===== config.mk =====
export PLATFORM = ihp-sg13g2
export DESIGN_NAME = netwalk_execution_engine_execution
export DESIGN_NICKNAME = d
export VERILOG_FILES = /design/src/rtl/netwalk_execution_engine_execution_pkg.sv /design/src/rtl/netwalk_execution_engine_execution_merge.sv /design/src/rtl/netwalk_execution_engine_execution.sv
export SDC_FILE = /design/constraint.sdc
export NUM_CORES = 1
export LEC_CHECK = 0
export CELL_PAD_IN_SITES_DETAIL_PLACEMENT = 0
export CELL_PAD_IN_SITES_GLOBAL_PLACEMENT = 1
export CORE_ASPECT_RATIO = 1.5
export CORE_MARGIN = 25
export CORE_UTILIZATION = 35
export DETAILED_ROUTE_END_ITERATION = 6
export DONT_BUFFER_PORTS = 1
export PLACE_DENSITY = 0.58
export SLEW_MARGIN = 20
export SYNTH_ARGS = -nofsm -noshare
export SYNTH_HDL_FRONTEND = slang
export SYNTH_HIERARCHICAL = 1
export SYNTH_SLANG_ARGS = --single-unit

===== constraint.sdc =====
create_clock -name clk -period 3.2 [get_ports clk]
set_clock_uncertainty 0.2 [all_clocks]
set_input_delay 0.32 -clock clk [delete_from_list [all_inputs] [get_ports clk]]
set_output_delay 0.32 -clock clk [all_outputs]
set_load 0.05 [all_outputs]

===== src/rtl/netwalk_execution_engine_execution_pkg.sv =====
// Shared encodings, field geometry and helpers for the netwalk execution engine.
// Action-set offsets index exec_action_set; header offsets index pkt_header_out.
package netwalk_execution_engine_execution_pkg;

    localparam int SET_W  = 356;
    localparam int HDR_W  = 512;
    localparam int MASK_W = 16;
    localparam int FLAG_W = 4;

    typedef enum logic [FLAG_W-1:0] {
        ACT_LOAD    = 4'b0001,
        ACT_MODIFY  = 4'b0010,
        ACT_DROP    = 4'b0100,
        ACT_TO_CTRL = 4'b1000
    } act_e;

    localparam logic [31:0] CONTROLLER_PORT = 32'hFFFF_FFFD;

    // Field widths (identical in the action set and in the header)
    localparam int W_IN_PORT  = 32;
    localparam int W_OUT_PORT = 32;
    localparam int W_ETH_DST  = 48;
    localparam int W_ETH_SRC  = 48;
    localparam int W_ETH_TYPE = 16;
    localparam int W_IP_TOS   = 8;
    localparam int W_IP_PROTO = 8;
    localparam int W_IP_SRC   = 32;
    localparam int W_IP_DST   = 32;
    localparam int W_L4_SRC   = 16;
    localparam int W_L4_DST   = 16;
    localparam int W_VLAN_ID  = 12;
    localparam int W_VLAN_PCP = 3;

    // Action-set LSB offsets
    localparam int S_IN_PORT  = 324;
    localparam int S_OUT_PORT = 292;
    localparam int S_ETH_DST  = 244;
    localparam int S_ETH_SRC  = 196;
    localparam int S_ETH_TYPE = 180;
    localparam int S_IP_TOS   = 172;
    localparam int S_IP_PROTO = 164;
    localparam int S_IP_SRC   = 132;
    localparam int S_IP_DST   = 100;
    localparam int S_L4_SRC   = 84;
    localparam int S_L4_DST   = 68;
    localparam int S_VLAN_ID  = 56;
    localparam int S_VLAN_PCP = 53;
    localparam int S_MASK     = 32;

    // Header LSB offsets
    localparam int H_ETH_DST  = 464;
    localparam int H_ETH_SRC  = 416;
    localparam int H_ETH_TYPE = 400;
    localparam int H_IP_TOS   = 392;
    localparam int H_IP_PROTO = 384;
    localparam int H_IP_SRC   = 352;
    localparam int H_IP_DST   = 320;
    localparam int H_L4_SRC   = 304;
    localparam int H_L4_DST   = 288;
    localparam int H_VLAN_ID  = 276;
    localparam int H_VLAN_PCP = 273;
    localparam int H_IN_PORT  = 224;
    localparam int H_OUT_PORT = 192;

    // Field mask bit indices; bits 15:12 carry no meaning
    localparam int MB_ETH_DST  = 0;
    localparam int MB_ETH_SRC  = 1;
    localparam int MB_ETH_TYPE = 2;
    localparam int MB_IP_TOS   = 3;
    localparam int MB_IP_PROTO = 4;
    localparam int MB_IP_SRC   = 5;
    localparam int MB_IP_DST   = 6;
    localparam int MB_L4_SRC   = 7;
    localparam int MB_L4_DST   = 8;
    localparam int MB_VLAN_ID  = 9;
    localparam int MB_VLAN_PCP = 10;
    localparam int MB_OUT_PORT = 11;
    localparam int MB_USED     = 12;

    // Relocates every action-set field to its header position; unused header bits are zero.
    function automatic logic [HDR_W-1:0] hdr_from_set(input logic [SET_W-1:0] s);
        logic [HDR_W-1:0] h;
        h = '0;
        h[H_ETH_DST  +: W_ETH_DST ] = s[S_ETH_DST  +: W_ETH_DST ];
        h[H_ETH_SRC  +: W_ETH_SRC ] = s[S_ETH_SRC  +: W_ETH_SRC ];
        h[H_ETH_TYPE +: W_ETH_TYPE] = s[S_ETH_TYPE +: W_ETH_TYPE];
        h[H_IP_TOS   +: W_IP_TOS  ] = s[S_IP_TOS   +: W_IP_TOS  ];
        h[H_IP_PROTO +: W_IP_PROTO] = s[S_IP_PROTO +: W_IP_PROTO];
        h[H_IP_SRC   +: W_IP_SRC  ] = s[S_IP_SRC   +: W_IP_SRC  ];
        h[H_IP_DST   +: W_IP_DST  ] = s[S_IP_DST   +: W_IP_DST  ];
        h[H_L4_SRC   +: W_L4_SRC  ] = s[S_L4_SRC   +: W_L4_SRC  ];
        h[H_L4_DST   +: W_L4_DST  ] = s[S_L4_DST   +: W_L4_DST  ];
        h[H_VLAN_ID  +: W_VLAN_ID ] = s[S_VLAN_ID  +: W_VLAN_ID ];
        h[H_VLAN_PCP +: W_VLAN_PCP] = s[S_VLAN_PCP +: W_VLAN_PCP];
        h[H_IN_PORT  +: W_IN_PORT ] = s[S_IN_PORT  +: W_IN_PORT ];
        h[H_OUT_PORT +: W_OUT_PORT] = s[S_OUT_PORT +: W_OUT_PORT];
        return h;
    endfunction

endpackage


===== src/rtl/netwalk_execution_engine_execution_merge.sv =====
// Masked field merge: each header field takes the action-set value when its
// mask bit is set, otherwise keeps the old header value. in_port is never masked.
module netwalk_header_field_merge
    import netwalk_execution_engine_execution_pkg::*;
(
    input  logic [HDR_W-1:0]   i_old_hdr,
    input  logic [SET_W-1:0]   i_action_set,
    input  logic [MB_USED-1:0] i_mask,
    output logic [HDR_W-1:0]   o_merged_hdr
);

    logic [HDR_W-1:0] w_new_hdr;

    assign w_new_hdr = hdr_from_set(i_action_set);

    always_comb begin
        o_merged_hdr = i_old_hdr;
        if (i_mask[MB_ETH_DST])
            o_merged_hdr[H_ETH_DST +: W_ETH_DST] = w_new_hdr[H_ETH_DST +: W_ETH_DST];
        if (i_mask[MB_ETH_SRC])
            o_merged_hdr[H_ETH_SRC +: W_ETH_SRC] = w_new_hdr[H_ETH_SRC +: W_ETH_SRC];
        if (i_mask[MB_ETH_TYPE])
            o_merged_hdr[H_ETH_TYPE +: W_ETH_TYPE] = w_new_hdr[H_ETH_TYPE +: W_ETH_TYPE];
        if (i_mask[MB_IP_TOS])
            o_merged_hdr[H_IP_TOS +: W_IP_TOS] = w_new_hdr[H_IP_TOS +: W_IP_TOS];
        if (i_mask[MB_IP_PROTO])
            o_merged_hdr[H_IP_PROTO +: W_IP_PROTO] = w_new_hdr[H_IP_PROTO +: W_IP_PROTO];
        if (i_mask[MB_IP_SRC])
            o_merged_hdr[H_IP_SRC +: W_IP_SRC] = w_new_hdr[H_IP_SRC +: W_IP_SRC];
        if (i_mask[MB_IP_DST])
            o_merged_hdr[H_IP_DST +: W_IP_DST] = w_new_hdr[H_IP_DST +: W_IP_DST];
        if (i_mask[MB_L4_SRC])
            o_merged_hdr[H_L4_SRC +: W_L4_SRC] = w_new_hdr[H_L4_SRC +: W_L4_SRC];
        if (i_mask[MB_L4_DST])
            o_merged_hdr[H_L4_DST +: W_L4_DST] = w_new_hdr[H_L4_DST +: W_L4_DST];
        if (i_mask[MB_VLAN_ID])
            o_merged_hdr[H_VLAN_ID +: W_VLAN_ID] = w_new_hdr[H_VLAN_ID +: W_VLAN_ID];
        if (i_mask[MB_VLAN_PCP])
            o_merged_hdr[H_VLAN_PCP +: W_VLAN_PCP] = w_new_hdr[H_VLAN_PCP +: W_VLAN_PCP];
        if (i_mask[MB_OUT_PORT])
            o_merged_hdr[H_OUT_PORT +: W_OUT_PORT] = w_new_hdr[H_OUT_PORT +: W_OUT_PORT];
    end

endmodule


===== src/rtl/netwalk_execution_engine_execution.sv =====
// Packet header execution engine: applies one LOAD/MODIFY/DROP/TO_CONTROLLER
// action per enabled cycle to a 512-bit header register with a one-cycle emit strobe.
module netwalk_execution_engine_execution
    import netwalk_execution_engine_execution_pkg::*;
(
    input  logic              clk,
    input  logic              reset,
    input  logic [FLAG_W-1:0] exec_action_flag,
    input  logic [SET_W-1:0]  exec_action_set,
    input  logic              exec_action_enable,
    output logic [HDR_W-1:0]  pkt_header_out,
    output logic              packet_out_enable
);

    logic [HDR_W-1:0] r_hdr;
    logic             r_strobe;
    logic [HDR_W-1:0] w_hdr_nxt;
    logic             w_strobe_nxt;
    logic [HDR_W-1:0] w_merged_hdr;

    netwalk_header_field_merge u_merge (
        .i_old_hdr    (r_hdr),
        .i_action_set (exec_action_set),
        .i_mask       (exec_action_set[S_MASK +: MB_USED]),
        .o_merged_hdr (w_merged_hdr)
    );

    // Zero and multi-hot flags fall to the default: hold header, no strobe.
    always_comb begin
        w_hdr_nxt    = r_hdr;
        w_strobe_nxt = 1'b0;
        if (exec_action_enable) begin
            case (exec_action_flag)
                ACT_LOAD: begin
                    w_hdr_nxt    = hdr_from_set(exec_action_set);
                    w_strobe_nxt = 1'b1;
                end
                ACT_MODIFY: begin
                    w_hdr_nxt    = w_merged_hdr;
                    w_strobe_nxt = 1'b1;
                end
                ACT_DROP: begin
                    w_hdr_nxt    = '0;
                    w_strobe_nxt = 1'b0;
                end
                ACT_TO_CTRL: begin
                    w_hdr_nxt[H_OUT_PORT +: W_OUT_PORT] = CONTROLLER_PORT;
                    w_strobe_nxt = 1'b1;
                end
                default: begin
                    w_hdr_nxt    = r_hdr;
                    w_strobe_nxt = 1'b0;
                end
            endcase
        end
    end

    always_ff @(posedge clk or negedge reset) begin
        if (!reset) begin
            r_hdr    <= '0;
            r_strobe <= 1'b0;
        end else begin
            r_hdr    <= w_hdr_nxt;
            r_strobe <= w_strobe_nxt;
        end
    end

    assign pkt_header_out    = r_hdr;
    assign packet_out_enable = r_strobe;

endmodule


Yosys cells after proc, flatten, opt, wreduce, memory -nomap -nowiden
Index checks and enable logic that the tools add are counted.
{"block": "totals", "register_bits": 321, "in_bits": 363}
{"block": "op_classes", "eq_ne": 16, "muxes": 16, "n_bitwise": 1, "reduce_logical": 17}
{"cell": "288-bit one-hot mux with 3 select lines", "n": 1}
{"cell": "32-bit one-hot mux with 4 select lines", "n": 1}
{"cell": "32-bit two-way mux", "n": 3}
{"cell": "48-bit two-way mux", "n": 2}
{"cell": "16-bit two-way mux", "n": 3}
{"cell": "3-bit AND reduction", "n": 13}
{"cell": "2-bit inequality test (second input constant)", "n": 12}
{"cell": "8-bit two-way mux", "n": 2}
{"cell": "12-bit two-way mux", "n": 1}
{"cell": "4-bit by 1-bit == test with 1-bit output (second input constant)", "n": 1}
{"cell": "4-bit by 2-bit == test with 1-bit output (second input constant)", "n": 1}
{"cell": "4-bit by 3-bit == test with 1-bit output (second input constant)", "n": 1}
{"cell": "4-bit == test (second input constant)", "n": 1}
{"cell": "4-bit nonzero test", "n": 1}
{"cell": "3-bit two-way mux", "n": 1}
{"cell": "3-bit nonzero test", "n": 1}
{"cell": "3-bit OR reduction", "n": 1}
{"cell": "1-bit two-way mux", "n": 2}
{"cell": "2-bit nonzero test", "n": 1}
{"cell": "1-bit NOT", "n": 1}

Depth between registers and ports, before layout
Gate-level depths: netlist of the first run.
{"block": "depth", "ltp_word": 4, "depth_mapped": 10}

By module
The synthesis of the first run kept the hierarchy.
{"mod": "netwalk_execution_engine_execution", "n_inst": 1, "cells_each": 2443, "area_per_inst_um2": 49675.3}
{"mod": "netwalk_header_field_merge", "n_inst": 1, "cells_each": 545, "area_per_inst_um2": 7582.4}

Worst setup path after synthesis of the first run
Ideal clock, no wire load.
{"block": "synth_timing", "kind": "input -> register", "startpoint": "in exec_action_flag[1]", "endpoint": "reg pkt_header_out[100] (netlist name)", "setup_time_ns": 0.118, "arrival_ns": 1.135, "path_slack_ns": 1.747, "stages": 10, "n_path_buf": 6, "cell_sequence": "buf_8 nor2b_2 buf_8 and2_2 buf_8 buf_16 buf_16 buf_16 and2_1 mux2_1"}
{"element": "start, declared", "line_no": "netwalk_execution_engine_execution.sv:8", "rtl": "input logic [FLAG_W-1:0] exec_action_flag,"}

Worst setup path after layout of the first run
{"block": "layout_timing", "startpoint": "in exec_action_flag[3]", "endpoint": "reg r_hdr[394] (netlist: pkt_header_out[394])"}
{"block": "layout_between", "elab_chain_len": 3, "elab_cells_between_ends": 7}
{"element": "4-bit by 2-bit == test with 1-bit output, or another cell as far along", "line_no": "netwalk_execution_engine_execution.sv:33", "rtl": "case (exec_action_flag)"}
{"element": "2-bit inequality test (no source line) or 3-bit nonzero test (tied branches)"}
{"element": "3-bit AND reduction (no source line)"}
{"element": "end signal, assigned", "line_no": "netwalk_execution_engine_execution.sv:63", "rtl": "r_hdr <= w_hdr_nxt;"}
{"element": "end, declared", "line_no": "netwalk_execution_engine_execution.sv:15", "rtl": "logic [HDR_W-1:0] r_hdr;"}
Parallel ways exist; a longest one is shown, timed or not. The select of a mux whose other input is x is not followed.
A chain may end at the register's enable or synchronous reset.

==> results of run 1 <==
==> final cells by class <==
type	instances	area, sq um	share of cell area, %
Inverter	275	1500	2.44
Timing Repair Buffer	609	7490	12.2
Multi-Input combinational cell	1716	22800	37.1
Clock buffer	98	4450	7.24
Clock inverter	1	5.44	0.00887
Sequential cell	513	25100	41.0
==> worst max-delay path: cells and delay by family <==
family          cells  cell delay (ns)
buf+inv             6             1.56
mux                 1             0.09
compound gates      1             0.05
simple gates        2             0.26
==> registers in the layout, indices dropped and copies added (netlist names) <==
name,flops
pkt_header_out,512
packet_out_enable,1
==> cell usage after synthesis <==
master | number | area share, %
xor2_1 | 1 | 0.025
nor2b_2 | 1 | 0.022
mux2_2 | 16 | 0.56
a22oi_1 | 31 | 0.59
and2_2 | 1 | 0.019
mux2_1 | 767 | 24
or2_1 | 1 | 0.016
a21o_1 | 3 | 0.067
nand4_1 | 62 | 1.2
nor3_1 | 2 | 0.032
nor2_1 | 1 | 0.013
buf_8 | 70 | 2.9
a21oi_2 | 1 | 0.025
buf_4 | 17 | 0.43
nand2_1 | 65 | 0.82
buf_16 | 77 | 6.1
o21ai_1 | 273 | 4.3
or3_1 | 1 | 0.022
nor2b_1 | 1 | 0.016
inv_1 | 275 | 2.6
dfrbpq_1 | 513 | 44
and2_1 | 210 | 3.3
buf_1 | 250 | 3.2
xnor2_1 | 1 | 0.025
nor2_2 | 3 | 0.057
nand3_1 | 273 | 4.3
buf_2 | 70 | 1.1
a21oi_1 | 2 | 0.032
==> per-layer routing <==
layer	wire, microns	up-vias	GRT usage [%]
Metal3	80300	625	17.2
Metal4	3440	41	0.162
Metal2	70200	11000	20.2
Metal1	-	10800	-
Metal5	646	-	0.0991
==> repair_timing <==
| action | in CTS | in global routing |
|---|---|---|
| hold endpoints to repair | 304 | 86 |
| hold buffers | 320 | 2 |
| setup buffers | 0 | 0 |
| endpoints found under the setup margin | 0 | 0 |
==> report_power, final <==
group	switching, uW	internal [uW]	total, uW
combinational	725	1260	1980
clock	2180	4440	6630
sequential	2720	10000	12800
==> through the flow <==
step / cells / hold WS [ns]
3_3_place_gp: 2789 / 0.211
4_1_cts: 3208 / 0.0000953
6_report: 3212 / 0.0341
3_5_place_dp: 2789 / 0.212
5_1_grt: 3212 / 0.00608
2_1_floorplan: 2988 / 0.207
==> cell families (layout without fill, tap and decap cells) <==
logic type      Yosys count  count (layout)
xor+xnor                  2               2
flops                   513             513
simple gates            621             621
compound gates          310             310
mux                     783             783
buf+inv                 759             983
==> worst max-delay path by stage <==
stage | startpoint | end | slack [ns]
after floorplan | exec_action_flag[1] | pkt_header_out[100] | 1.75
after global placement | exec_action_flag[3] | pkt_header_out[392] | 0.83
after detailed placement | exec_action_flag[3] | pkt_header_out[399] | 0.81
after CTS | exec_action_flag[3] | pkt_header_out[394] | 0.97
after global routing | exec_action_flag[3] | pkt_header_out[394] | 0.80
final | exec_action_flag[3] | pkt_header_out[394] | 0.95
==> flow_summary.toml, run 1 <==
[setup_path]
crit_fanout = 39
worstPathCellList = "nor2_2 -> buf_2 -> buf_1 -> buf_1 -> buf_1 -> buf_1 -> nand3_1 -> o21ai_1 -> dlygate4sd3_1 -> mux2_1"
r2r_setup_slack_ns = 1.63
worstSetupPathType = "in -> reg"
cp-start-kind = "input port"
r2r-end = "pkt_header_out[215]"
cpMostUsedCell = "buf_1"
critPathMaxStageDelay_ns = 0.39
arrival_ns = 2.29
crit_path_end_kind = "flop"
cp_slowest_cell = "dlygate4sd3_1"
ff2ff_path_depth = 5
required_ns = 3.24
rr_startpoint = "pkt_header_out[215]"

[sta]
drv_fanout = 4
drv_slew = 0
relSlewSlack_pct = 56.3
min_period_ns = 2.25
hold_viol = 0
setup_tns_ns = 0
period_share_pct = 70.4
rsz0062_at_grt = "no"
max_freq_mhz = 444
worst_slack_ns = 0.946
finalSetupViolations = 0
worstMarginPinSlew_ns = 1.10

[placement]
portBuffers = 0
dpl.hpwl_mm = 114
placed_area_sq_um = 51600
place_ws_ns = 0.806
gp_congestion = 0.683

[floorplan]
core-area_sq_um = 162000
die_area_sq_um = 207000
taps = 0
fp.dieH_microns = 545
die-width_microns = 380
initial_utilization_pct = 35.3
pin_count = 876
rows = 130

[synthesis]
yosysSeqAreaShare_pct = 43.9
synth_fp_nets = 3351
syn-cell-area_sq_um = 57300
ys_warn_count = 4
postSynthCellCount = 2988
synthXorXnorAreaFrac_pct = 0.0507
ys_types = 28
yosys.area_share.simple_pct = 9.85
synth_compound_area_share_pct = 5.04
synth_area_per_cell_sq_um = 19.2
ys_ff_latch = 513
synth_comb_area_leader = "multiplexers"
synthMuxAreaShare_pct = 24.9

[grt]
grt_pass1_vias = 22800
grt_max_degree = 514
grt.overflow.total = 0
grt_pass1_wl_mm = 214
grt_usage_pct = 9.38
antenna_found_initial = 1

[drt]
wire_per_inst_microns = 48.1
drc_errors = 0
wl_mm = 155
ant_nets = 0
dr_total_vias = 22400
drtIter0Drc = 1606
via_per_inst = 6.98
dr.pass1.iters = 5

[cts]
cts_sinks = 513
clk_pin_slew_worst_paths_ns = 0.03
cts_root_buffer = "buf_16"
ctsResizeCount = 0
insertion_delay_ns = 0.35
numCtsBuffers = 82
cts_buffer_depth = 3
tritoncts = "built"
htree_levels = 4

[worst_hold_path]
holdCritPathClass = "in -> reg"
whs_path_depth = 3
hold_end = "pkt_header_out[200]"
min-delay-start = "exec_action_flag[3]"

[layout]
nFillCells = 9780
drive_gt1_share_pct = 4.23
areaGrowthSynthToFinish_pct = 7.16
final_common_cell = "mux2_1"
final_util_pct = 37.9
antennaDiodeCount = 0
final_nets = 3560
layout_common_cells = "mux2_1, dfrbpq_1, dlygate4sd3_1"
fin_area_sq_um = 61400

[outcome]
failed_checks = "fanout limit"
outcome = "complete, but fails checks"

[job]
maxCapViolCount = 0

[power_and_ir_drop]
power_leakage_uw = 6.76
power_per_cell_area_nw_per_um2 = 348
vdd_drop_max_mv = 4.13
p_total_uw = 21400
Note: power is estimated with default switching activity, not from simulation.
==> run 2: changes to the inputs <==
==> constraint.sdc (replaced) <==
create_clock -name clk -period 2.1 [get_ports clk]
set_clock_uncertainty 0.2 [all_clocks]
set_input_delay 0.21 -clock clk [delete_from_list [all_inputs] [get_ports clk]]
set_output_delay 0.21 -clock clk [all_outputs]
set_load 0.05 [all_outputs]
==> run 2 against run 1 <==
The run still ends with fanout limit unresolved. First-iteration DRC count up 12%. Design area up 7.2%. Non-clock buffer count up 327. Via count up 5.4%. Highest routed layer unchanged. Flip-flop and latch count unchanged.
==> flow_summary.toml, run 2 (synthesis results as in run 1) <==
[sta]
setup_tns_ns = 0
finalSetupViolations = 0
rsz0062_at_grt = "no"
min_period_ns = 1.96
period_share_pct = 93.4
relSlewSlack_pct = 84.3
worstMarginPinSlew_ns = 0.394
max_freq_mhz = 510
drv_fanout = 1
drv_slew = 0
hold_viol = 0

[setup_path]
critPathTopFamily = "buffers and inverters"
path_depth = 7
rr_startpoint = "pkt_header_out[218]"
worstSetupPathType = "in -> async"
required_ns = 2.06
critPathMaxStageDelay_ns = 0.32
crit_fanout = 8
cp_num_buf_inv = 7
r2r_setup_slack_ns = 0.53
arrival_ns = 1.92
r2r-end = "pkt_header_out[218]"
crit_path_end_kind = "asynchronous set/reset pin"
cp_slowest_cell = "buf_1"
ff2ff_path_depth = 5
worstPathCellList = "buf_8 -> buf_1 -> buf_1 -> buf_1 -> buf_1 -> buf_1 -> buf_1"
cp-start-kind = "input port"
cpMostUsedCell = "buf_1"

[layout]
largest_reg_flops = 512
drive_gt1_share_pct = 5.09
areaGrowthSynthToFinish_pct = 14.8
layout_common_cells = "mux2_1, dfrbpq_1, dlygate4sd3_1"
final_util_pct = 40.6
final_common_cell = "mux2_1"
finalNonFillerCells = 3542
nFillCells = 9540
final_nets = 3887

[drt]
drc_errors = 0
drtIter0Drc = 1796
wl_mm = 160
via_per_inst = 6.67
wire_per_inst_microns = 45.2
dr.pass1.iters = 5
dr_total_vias = 23600
ant_nets = 0

[placement]
dpl.hpwl_mm = 117
portBuffers = 0
place_inst = 2841
gp_congestion = 0.686

[grt]
grt_usage_pct = 9.43
grt_pass1_wl_mm = 216
grt_max_degree = 264
antenna_found_initial = 3
grt_pass1_vias = 23700
grt.overflow.total = 0

[cts]
numCtsBuffers = 82
tritoncts = "built"
insertion_delay_ns = 0.34
htree_levels = 4
clk_pin_slew_worst_paths_ns = 0.03
cts_setup_buffers = 0
cts_root_buffer = "buf_16"
cts_buffer_depth = 3
cts_sinks = 513

[floorplan]
rows = 130
pin_count = 876
taps = 0
initial_utilization_pct = 35.3
fp.dieH_microns = 545
core-area_sq_um = 162000
die-width_microns = 380
die_area_sq_um = 207000

[worst_hold_path]
holdCritPathClass = "in -> reg"
whs_path_depth = 4
min-delay-start = "exec_action_set[33]"
hold_end = "pkt_header_out[458]"

[outcome]
failed_checks = "fanout limit"
outcome = "complete, but fails checks"

[power_and_ir_drop]
power_leakage_uw = 6.57
power_per_cell_area_nw_per_um2 = 501
vdd_drop_max_mv = 5.00

[job]
maxCapViolCount = 0
run 2: worst reg2reg max path, stage by stage (launching register included):
cell	delay (ns)
dfrbpq_1	0.39
mux2_1	0.18
nand4_1	0.12
nand4_1	0.08
dlygate4sd3_1	0.38
mux2_1	0.10
run 2: stage by stage:
stage                     hold slack (ns)  cell area [sq um]  power [uW]  setup WS, ns
after floorplan                    0.0966              57300       21100         0.757
after global placement              0.101              52300       21900         0.176
after detailed placement            0.104              52300       22100        -0.149
after CTS                        0.000375              65000       33000         0.229
after global routing               0.0152              65700       33800        0.0484
final                              0.0279              65800       33000         0.138
run 2: power breakdown:
part | switching (uW) | total, uW | internal, uW
Combinational | 1230 | 3490 | 2260
Sequential | 4140 | 19400 | 15300
Clock | 3300 | 10100 | 6770
Total | 8660 | 33000 | 24300
run 2: layout make-up:
class | instances | area, sq um | share of cell area, %
flip-flops and latches | 513 | 25100 | 38.2
clock inverters | 1 | 5.44 | 0.00828
repair buffers | 936 | 11900 | 18.1
multi-input cells | 1716 | 22800 | 34.7
diodes | 3 | 16.3 | 0.0248
clock buffers | 98 | 4450 | 6.76
inverters | 275 | 1500 | 2.28
run 2: worst max-delay path by stage:
stage	end	slack, ns	startpoint
6_report	pkt_header_out[132]	0.14	reset
2_1_floorplan	pkt_header_out[100]	0.76	exec_action_flag[1]
4_1_cts	pkt_header_out[302]	0.23	reset
5_1_grt	pkt_header_out[132]	0.05	reset
3_5_place_dp	pkt_header_out[334]	-0.15	reset
3_3_place_gp	pkt_header_out[332]	0.18	reset
run 2: what timing repair did:
action / 4_1_cts / 5_1_grt
hold buffers: 507 / 5
setup endpoints to repair: 0 / 0
hold endpoints to repair: 314 / 12
resized for setup: 0 / 0
run 2: routing by layer:
metal | track usage, % | wire, microns
Metal2 | 21.1 | 75600
Metal3 | 16.6 | 80000
Metal4 | 0.307 | 4230
Metal5 | 0 | 304
